<file path="src/rtl/vdc_pkg.sv">
// Shared slot-action encoding and the fixed grant priority used by the
// VDC RAM slot scheduler.
package vdc_pkg;

  typedef enum logic [2:0] {
    ACT_IDLE = 3'd0,
    ACT_CHAR = 3'd1,
    ACT_SCRN = 3'd2,
    ACT_ATTR = 3'd3,
    ACT_CPU  = 3'd4,
    ACT_RFSH = 3'd5
  } slot_act_t;

  // Columns this close to either end of the line are reserved for the
  // internal (char) path and block SCRN/ATTR/RFSH fetches.
  localparam logic [7:0] INT_MARGIN    = 8'd2;
  localparam logic [8:0] ATTR_LAST_LEN = 9'd2;

  // Highest priority first: CHAR > RFSH > SCRN > ATTR > CPU > IDLE.
  function automatic slot_act_t pick_slot(
    input logic char_ok,
    input logic rfsh_ok,
    input logic scrn_ok,
    input logic attr_ok,
    input logic cpu_ok
  );
    slot_act_t r;
    r = ACT_IDLE;
    if (char_ok)      r = ACT_CHAR;
    else if (rfsh_ok) r = ACT_RFSH;
    else if (scrn_ok) r = ACT_SCRN;
    else if (attr_ok) r = ACT_ATTR;
    else if (cpu_ok)  r = ACT_CPU;
    return r;
  endfunction

endpackage

</file>
<file path="src/rtl/vdc_slot_window.sv">
// Column-window decode: internal-fetch region at the line edges and the
// refresh window just past the displayed area.
module vdc_slot_window
  import vdc_pkg::*;
(
  input  logic [7:0] col,
  input  logic [7:0] reg_ht,
  input  logic [7:0] reg_hd,
  input  logic [3:0] reg_drr,
  output logic       en_int,
  output logic       en_rfsh
);

  logic [7:0] ht_edge;
  logic [8:0] rfsh_end;

  // 9-bit end-of-window so reg_hd + reg_drr never wraps back into the line.
  always_comb begin
    ht_edge  = (reg_ht >= INT_MARGIN) ? (reg_ht - INT_MARGIN) : 8'd0;
    rfsh_end = {1'b0, reg_hd} + {5'd0, reg_drr};
    en_int   = (col < INT_MARGIN) || (col >= ht_edge);
    en_rfsh  = (col >= reg_hd) && ({1'b0, col} <= rfsh_end);
  end

endmodule

</file>
<file path="src/rtl/vdc_ram_sched.sv">
// VDC RAM slot scheduler: one arbitrated memory slot per column strobe,
// with screen/attribute latch indexing and a free-running refresh address.
//
//   state  | meaning
//   S_IDLE | no slot outstanding, waiting for newCol
//   S_WAIT | slot granted, waiting for endCol (or abandoned by newCol)
module vdc_ram_sched
  import vdc_pkg::*;
#(
  parameter int S_LATCH_WIDTH = 80,
  parameter int S_LATCH_BITS  = $clog2(S_LATCH_WIDTH)
) (
  input  logic                    clk,
  input  logic                    reset_n,
  input  logic                    enable,
  input  logic                    newCol,
  input  logic                    endCol,
  input  logic [7:0]              col,
  input  logic [7:0]              reg_ht,
  input  logic [7:0]              reg_hd,
  input  logic [3:0]              reg_drr,
  input  logic                    rowStart,
  input  logic                    lastRow,
  input  logic                    char_req,
  input  logic                    scrn_en,
  input  logic                    attr_en,
  input  logic                    cpu_req,
  output logic                    cpu_ack,
  output logic [2:0]              slot_act,
  output logic [S_LATCH_BITS-1:0] slot_idx,
  output logic [7:0]              rfsh_addr,
  output logic                    issue,
  output logic                    done,
  output logic                    busy
);

  // Counters need one extra bit to hold the full-latch value itself.
  localparam int         CW       = S_LATCH_BITS + 1;
  localparam logic [8:0] LATCH_W9 = 9'(S_LATCH_WIDTH);

  typedef enum logic {S_IDLE, S_WAIT} state_t;

  state_t    state;
  slot_act_t act_q;
  logic [CW-1:0] si, ai;

  logic en_int, en_rfsh;

  vdc_slot_window u_window (
    .col     (col),
    .reg_ht  (reg_ht),
    .reg_hd  (reg_hd),
    .reg_drr (reg_drr),
    .en_int  (en_int),
    .en_rfsh (en_rfsh)
  );

  logic                    newcol_eff;
  logic                    row_clr;
  logic [CW-1:0]           si_eff, ai_eff;
  logic [8:0]              scrnlen, attrlen;
  logic                    scrn_ok, attr_ok;
  slot_act_t               grant;
  logic [S_LATCH_BITS-1:0] grant_idx;

  // endCol wins over a coincident newCol; the row clear is seen by this
  // cycle's arbitration.
  always_comb begin
    newcol_eff = newCol && !endCol;
    row_clr    = newcol_eff && rowStart && (col == 8'd0);
    si_eff     = row_clr ? '0 : si;
    ai_eff     = row_clr ? '0 : ai;
    scrnlen    = ({1'b0, reg_hd} > LATCH_W9) ? LATCH_W9 : {1'b0, reg_hd};
    attrlen    = lastRow ? ATTR_LAST_LEN : scrnlen;
    scrn_ok    = scrn_en && !en_int && (32'(si_eff) < 32'(scrnlen));
    attr_ok    = attr_en && !en_int && (32'(ai_eff) < 32'(attrlen));
    grant      = pick_slot(char_req, !en_int && en_rfsh, scrn_ok, attr_ok, cpu_req);
    grant_idx  = '0;
    if (grant == ACT_SCRN)      grant_idx = si_eff[S_LATCH_BITS-1:0];
    else if (grant == ACT_ATTR) grant_idx = ai_eff[S_LATCH_BITS-1:0];
  end

  always_ff @(posedge clk or negedge reset_n) begin
    if (!reset_n) begin
      state     <= S_IDLE;
      act_q     <= ACT_IDLE;
      slot_idx  <= '0;
      rfsh_addr <= 8'd0;
      si        <= '0;
      ai        <= '0;
      issue     <= 1'b0;
      done      <= 1'b0;
      cpu_ack   <= 1'b0;
      busy      <= 1'b0;
    end else begin
      issue   <= 1'b0;
      done    <= 1'b0;
      cpu_ack <= 1'b0;
      if (enable) begin
        if (row_clr) begin
          si <= '0;
          ai <= '0;
        end
        if (state == S_WAIT && endCol) begin
          state    <= S_IDLE;
          done     <= 1'b1;
          cpu_ack  <= (act_q == ACT_CPU);
          busy     <= 1'b0;
          act_q    <= ACT_IDLE;
          slot_idx <= '0;
          if (act_q == ACT_SCRN) si <= si + CW'(1);
          if (act_q == ACT_ATTR) ai <= ai + CW'(1);
        end else if (newcol_eff) begin
          // Launch from idle, or abandon the outstanding slot and re-grant.
          state    <= S_WAIT;
          issue    <= 1'b1;
          busy     <= 1'b1;
          act_q    <= grant;
          slot_idx <= grant_idx;
          if (grant == ACT_RFSH) rfsh_addr <= rfsh_addr + 8'd1;
        end
      end
    end
  end

  assign slot_act = act_q;

endmodule

</file>
<file path="config.mk">
export PLATFORM = ihp-sg13g2
export DESIGN_NAME = vdc_ram_sched
export DESIGN_NICKNAME = d
export VERILOG_FILES = /design/src/rtl/vdc_pkg.sv /design/src/rtl/vdc_slot_window.sv /design/src/rtl/vdc_ram_sched.sv
export SDC_FILE = /design/constraint.sdc
export NUM_CORES = 1
export LEC_CHECK = 0
export ABC_AREA = 1
export BUFFER_PORTS_ARGS = -buffer_cell sg13g2_buf_4
export CORE_MARGIN = 22
export CORE_UTILIZATION = 60
export CTS_CLUSTER_DIAMETER = 80
export DETAILED_ROUTE_END_ITERATION = 7
export GPL_TIMING_DRIVEN = 0
export PLACE_DENSITY = 0.85
export SLEW_MARGIN = 20
export SYNTH_ARGS = -nofsm -noshare
export SYNTH_HDL_FRONTEND = slang
export SYNTH_HIERARCHICAL = 1
export SYNTH_SLANG_ARGS = --single-unit
</file>
<file path="constraint.sdc">
create_clock -name clk -period 3.37 [get_ports clk]
set_input_delay 0.674 -clock clk [delete_from_list [all_inputs] [get_ports clk]]
set_output_delay 0.674 -clock clk [all_outputs]
set_load 0.01 [all_outputs]
</file>
==> results of run 1 <==
[layout by cell type (no fill, tap or decap), types with 2 or more instances in the layout]
cell type,instances
xnor2_1,15
nand3_1,25
a21oi_2,2
nor2b_1,2
nand4_1,10
nor3_2,2
xor2_1,4
nand2_2,13
buf_1,20
inv_1,87
nor2_2,8
a21o_1,5
nand2_1,104
a221oi_1,2
o21ai_1,26
nand2b_1,7
a22oi_1,29
nor4_1,3
nor3_1,6
buf_4,69
nor2_1,53
dfrbpq_1,38
a21oi_1,20
[per-layer routing]
layer / track usage / vias up
Metal1: - / 1721
Metal2: 0.242 / 1415
Metal3: 0.123 / 136
Metal4: 0.00242 / 0
Metal5: 0 / -
[stage by stage]
step | power, mW | util | instance area (um2) | cells | setup WS, ns
floorplan | 0.970 | - | 5470 | 469 | 0.951
global placement | 1.10 | 0.706 | 6340 | 529 | 0.586
detailed placement | 1.13 | 0.718 | 6450 | 544 | 0.391
CTS | 1.33 | 0.734 | 6590 | 555 | 0.633
global route | 1.39 | 0.734 | 6590 | 555 | 0.435
finish | 1.32 | 0.734 | 6590 | 555 | 0.632
[critical path: cells and delay by family]
| family | cells | cell delay (ns) |
|---|---|---|
| AOI/OAI and AO/OA | 3 | 0.29 |
| and+or+nand+nor | 14 | 1.27 |
| xor gates and xnor gates | 1 | 0.12 |
| buffers and inverters | 3 | 0.45 |
[cell usage after synthesis]
library cell	n	share of area
nor4_1	3	0.0060
xor2_1	4	0.011
nor2_1	53	0.070
xnor2_1	15	0.040
buf_8	1	0.0043
buf_2	1	0.0017
inv_1	85	0.085
inv_2	1	0.0013
nor3_2	2	0.0060
nor2_2	8	0.016
dfrbpq_1	38	0.34
nor3_1	6	0.010
a22oi_1	29	0.058
a21oi_2	2	0.0053
nand2_2	13	0.026
a21oi_1	20	0.033
a221oi_1	2	0.0053
nand3_1	25	0.041
mux2_1	1	0.0033
nor2b_1	2	0.0033
o21ai_1	26	0.043
nand3b_1	1	0.0023
nand4_1	10	0.020
a21o_1	5	0.012
buf_1	5	0.0066
nand2_1	104	0.14
nand2b_1	7	0.012
[logic make-up (layout without fill, tap and decap cells)]
kind of cell	Yosys count	in the layout	synth area share
flip-flops	38	38	0.341
XOR/XNOR	19	19	0.0505
multiplexers	1	1	0.00332
AND/OR/NAND/NOR	234	234	0.351
AO/OA/AOI/OAI	84	84	0.156
buffers and inverters	93	179	0.0986
[report_power, final]
part	internal, mW	switching (mW)
clock network	0.0995	0.101
logic	0.168	0.222
registers	0.695	0.0366
total	0.962	0.360
[cell type report]
cell class / instances / area [um2]
timing repair buffer: 75 / 980
multi-input combinational: 338 / 3070
fill: 450 / 2390
clock inverter: 2 / 10.9
buffer: 7 / 68.9
sequential: 38 / 1860
inverter: 86 / 470
clock buffer: 9 / 131
[sequential cells by signal (all words and copies together), names as in the netlist]
| name | flops |
|---|---|
| cpu_ack | 1 |
| slot_act | 3 |
| rfsh_addr | 8 |
| si | 8 |
| slot_idx | 7 |
| state | 1 |
| done | 1 |
| issue | 1 |
| ai | 8 |
[how the worst max path moves through the flow]
stage	startpoint	endpoint	slack [ns]
final	reg_hd[0]	rfsh_addr[4]$_DFFE_PN0P_	0.63
after global routing	reg_hd[0]	rfsh_addr[4]$_DFFE_PN0P_	0.44
after CTS	reg_hd[0]	rfsh_addr[4]$_DFFE_PN0P_	0.63
after detailed placement	reg_hd[0]	rfsh_addr[4]$_DFFE_PN0P_	0.39
after global placement	reg_hd[0]	rfsh_addr[2]$_DFFE_PN0P_	0.59
after floorplan	reg_hd[0]	rfsh_addr[0]$_DFFE_PN0P_	0.95
==> results_dict.tcl, run 1 <==
set metrics [dict create \
    status "complete, no violations" \
    hold_buffers 0 \
    reg2reg_from "slot_act[1]$_DFFE_PN0P_" \
    tap-cell-count 0 \
    hold-path-endpoint "slot_idx[6]$_DFFE_PN0P_" \
    initial_core_util 0.609 \
    vias_per_cell 5.90 \
    worst_slew_pin_slew_ns 0.485 \
    maxCapViolCount 0 \
    clk_pin_slew_ns 0.04 \
    reg2regPathDepth 8 \
    cp_slowest_cell "nor4_1" \
    antenna_left 0 \
    hold_start "slot_idx[6]$_DFFE_PN0P_" \
    grt_usage 0.0879 \
    die_width_um 139 \
    synth-seq-cells 38 \
    setup_violations 0 \
    power-per-cell-area_nw_per_um2 201 \
    syn_inst 469 \
    start_kind "input port" \
    syn_nets 508 \
    critPathArrivalTime_ns 2.83 \
    crit_path_max_incr_delay_ns 0.43 \
    setup_tns_ns 0 \
    antenna_found_initial 0 \
    die_area_um2 19400 \
    routed.top_layer "Metal4" \
    die_height_um 139 \
    grt_pass1_vias 3100 \
    ir_drop_mv 2.67 \
    clock_skew_ns 0.00432 \
    dr.first_iter.drc_count 252 \
    syn_area_um2 5470 \
    syn_avg_cell_area_um2 11.7 \
    rsz0062_at_grt "false" \
    gp_congestion 0.545 \
    cts_resized 0 \
    fp.coreArea_um2 8980 \
    clkSinkCount 38 \
    detail_route.wl_per_cell_um 21.8 \
    grt_max_degree 9 \
    antennaDiodeCount 0 \
    max_freq_mhz 365 \
    cts_setup_buffers 0 \
    final.min_clock_period_ns 2.74 \
    drt_first_pass_iters 5 \
    drc_errors 0 \
    hp-class "reg -> reg" \
    vias 3272 \
    metal4_length_um 782 \
    grt_pass1_wl_um 19400 \
    dp_hpwl_um 10200 \
    io_pins 61 \
    path_max_fanout 8 \
    endpoint_kind "flip-flop" \
    cts_buffer_depth 2 \
    crit_top_cell "nand2_2" \
    hold-worst-slack_ns 0.303 \
    h-tree-depth 3 \
    cts_root_buf "buf_4" \
    metal2_length_um 6560 \
    hold_viol_final 0 \
    rows 25 \
    cts_tree "done" \
    leakage_nw 188 \
    numCtsBuffers 9 \
    io_buffers 60 \
    areaGrowthSynthToFinish_pct 20.5 \
    ys_seq_area_frac 0.341 \
    fin_nets 594 \
    clock_latency_ns 0.22 \
    r2r_end "si[4]$_DFFE_PN0P_" \
    period_share 0.812 \
    drive_gt1_frac 0.175 \
    r2r_setup_slack_ns 1.85 \
    yosysWarnings 4 \
    wl_metal3_um 4770 \
    slew_viol_final 0 \
    required_ns 3.46 \
    grt_overflow 0 \
    synth.distinct_cells 27 \
    drt-total-wl_um 12100 \
    slew_headroom 0.807 \
    hold_depth 2 \
    worstPathCellList "buf_4, nand2_2, o21ai_1, nand2_2, nand2_2, nand2_2, nand2_2, nand3_1, xnor2_1, nor2_1, nor2_1, nand2_2, nand2_2, nand2_2, a21oi_2, nand2_1, nor4_1, buf_1, buf_1, nand2_1, o21ai_1" \
    worstSetupPathType "in -> reg" \
    drv_fanout 0 \
]
Power figures use the tool's default switching activity.
==> run 2: changes to the inputs <==
--- a/config.mk
+++ b/config.mk
@@ -8,11 +8,11 @@
 export ABC_AREA = 1
 export BUFFER_PORTS_ARGS = -buffer_cell sg13g2_buf_4
 export CORE_MARGIN = 22
-export CORE_UTILIZATION = 60
+export CORE_UTILIZATION = 58
 export CTS_CLUSTER_DIAMETER = 80
 export DETAILED_ROUTE_END_ITERATION = 7
 export GPL_TIMING_DRIVEN = 0
-export PLACE_DENSITY = 0.85
+export PLACE_DENSITY = 0.83
 export SLEW_MARGIN = 20
 export SYNTH_ARGS = -nofsm -noshare
 export SYNTH_HDL_FRONTEND = slang
==> constraint.sdc (replaced) <==
create_clock -name clk -period 2.7 [get_ports clk]
set_input_delay 0.54 -clock clk [delete_from_list [all_inputs] [get_ports clk]]
set_output_delay 0.54 -clock clk [all_outputs]
set_load 0.01 [all_outputs]
==> run 2 against run 1 <==
Net effect:
- die area up 2.4%
- power grew 25%
- hold slack improved by 0.0017 ns
- first-iteration DRC count down 2.4%
- critical path type unchanged
- design area grew 0.17%
- core utilization decreased by 1.3 points
- clock-buffer cell count did not move
- critical path depth did not move
- via count fell by 0.92%
- flip-flop and latch count stayed put
- clock skew about the same
- combinational power grew 25%
==> results_dict.tcl, run 2 (synthesized netlist as in run 1, its figures left out) <==
set metrics [dict create \
    gp_congestion 0.523 \
    pre_cts_ws_ns -0.135 \
    final.min_clock_period_ns 2.50 \
    rsz0062_at_grt "false" \
    cts_buffer_depth 2 \
    p_comb_frac 0.296 \
    critPathArrivalTime_ns 2.57 \
    hold_viol_final 0 \
    fillers 481 \
    clk_pin_slew_ns 0.04 \
    drive_gt1_frac 0.177 \
    p_seq_frac 0.552 \
    required_ns 2.77 \
    worstPathCellList "buf_4, nand2_2, o21ai_1, nand2_2, nand2_2, nand2_2, nand2_2, nand3_1, xnor2_1, nor2_1, nor2_1, nand2_2, nand2_2, nand2_2, a21oi_2, nand2_1, nor4_2, buf_1, buf_1, nand2_1, o21ai_1" \
    grt_usage 0.0846 \
    cts_root_buf "buf_4" \
    die_area_um2 19900 \
    hold_buffers 0 \
    areaGrowthSynthToFinish_pct 20.7 \
    fp.coreArea_um2 9160 \
    die_width_um 141 \
    vias 3242 \
    largest_registers "ai: 8 flops, rfsh_addr: 8 flops, si: 8 flops" \
    cp_slowest_cell "nor4_2" \
    slew_viol_final 0 \
    leakage_nw 194 \
    die_height_um 141 \
    clock_skew_ns 0.00464 \
    layout_setup_ws_ns 0.202 \
    io_pins 61 \
    switching_share 0.274 \
    h-tree-depth 3 \
    hp-class "reg -> reg" \
    cts_setup_buffers 0 \
    clock_latency_ns 0.22 \
    antennaDiodeCount 0 \
    crit_top_cell "nand2_2" \
    final_cell_mix "nand2_1, inv_1, buf_4" \
    r2r_setup_slack_ns 1.14 \
    slew_headroom 0.863 \
    antenna_left 0 \
    worstSetupPathType "in -> reg" \
    io_buffers 60 \
    ir_drop_mv 3.21 \
    cts_tree "done" \
    start_kind "input port" \
    status "complete, no violations" \
    initial_core_util 0.597 \
    grt_pass1_wl_um 19400 \
    maxCapViolCount 0 \
    period_share 0.925 \
    p_int_mw 1.20 \
    drt-total-wl_um 12100 \
    setup_violations 0 \
    detail_route.wl_per_cell_um 21.7 \
    clkSinkCount 38 \
    fin_util 0.720 \
    dp_hpwl_um 10000 \
    drc_errors 0 \
    drv_fanout 0 \
    drt_first_pass_iters 5 \
    total_power_mw 1.65 \
    grt_max_degree 9 \
    vias_per_cell 5.84 \
    power-per-cell-area_nw_per_um2 251 \
    max_freq_mhz 400 \
    tap-cell-count 0 \
    cp_top_family "simple AND/OR/NAND/NOR gates" \
    path_buf_inv 3 \
    fin_nets 594 \
    layout_commonest_cell "nand2_1" \
    worst_slew_pin_slew_ns 0.343 \
    grt_overflow 0 \
    path_max_fanout 8 \
    p_sw_mw 0.452 \
    dr.first_iter.drc_count 246 \
    power.share.clock 0.152 \
    crit_path_max_incr_delay_ns 0.32 \
    rows 25 \
    endpoint_kind "flip-flop" \
    hold-worst-slack_ns 0.304 \
    antenna_found_initial 0 \
    setup_tns_ns 0 \
    numCtsBuffers 9 \
    grt_pass1_vias 3177 \
]
## run 2: final cells by class
class	instances	area (um2)	share of cell area
clock inverter	2	10.9	0.00165
clock buffer	9	131	0.0198
multi-input combinational	338	3080	0.466
buffer	7	68.9	0.0104
inverter	86	470	0.0712
timing repair buffer	75	980	0.148
sequential	38	1860	0.282
## run 2: metrics by stage
stage                     cells  instance area [um2]
final                       555                 6600
after global placement      529                 6340
after floorplan             469                 5470
after detailed placement    544                 6450
after CTS                   555                 6590
after global routing        555                 6600
## run 2: power groups by stage
stage / Sequential [mW] / Combinational, mW / Clock [mW]
2_1_floorplan: 0.918 / 0.293 / 0
4_1_cts: 0.913 / 0.486 / 0.258
5_1_grt: 0.920 / 0.541 / 0.275
6_report: 0.912 / 0.489 / 0.252
3_3_place_gp: 0.916 / 0.457 / 0
3_5_place_dp: 0.921 / 0.481 / 0
## run 2: layer usage
metal	routed length, um	vias to the layer above	GRT usage	part of all wire
Metal1	-	1720	-	-
Metal2	6720	1410	0.231	0.56
Metal3	4710	112	0.120	0.39
Metal4	634	0	0.00190	0.053
Metal5	0	-	0	0
## run 2: path summary, 6_finish.rpt
kind / start / cells past startpoint / to
worst max-delay path: reg_hd[0] / 21 / rfsh_addr[3]$_DFFE_PN0P_
worst min-delay path: slot_act[1]$_DFFE_PN0P_ / 1 / cpu_ack$_DFF_PN0_
worst max register to register: si[1]$_DFFE_PN0P_ / 16 / slot_idx[2]$_DFFE_PN0P_
worst min register to register: slot_act[1]$_DFFE_PN0P_ / 1 / cpu_ack$_DFF_PN0_
max in group asynchronous: reset_n / 4 / ai[6]$_DFFE_PN0P_
min in group asynchronous: reset_n / 3 / done$_DFF_PN0_
## run 2: worst reg2reg max path, stage by stage, from the launching register on
cell and delay [ns]:
dfrbpq_1 0.19, inv_1 0.05, nor2_1 0.16, nor2_1 0.07
nor2_1 0.06, nand2_1 0.06, nand2_1 0.05, nand2_1 0.05
nand2_1 0.04, nand2_1 0.07, nand2_2 0.05, buf_2 0.09
buf_1 0.16, nand4_1 0.14, nand2_1 0.10, nand2_1 0.07
nand2_1 0.05
## run 2: repair_timing
item | 4_1_cts | 5_1_grt
endpoints found under the hold margin | 0 | 0
resized for setup | 0 | 1
setup endpoints to repair | 0 | 6
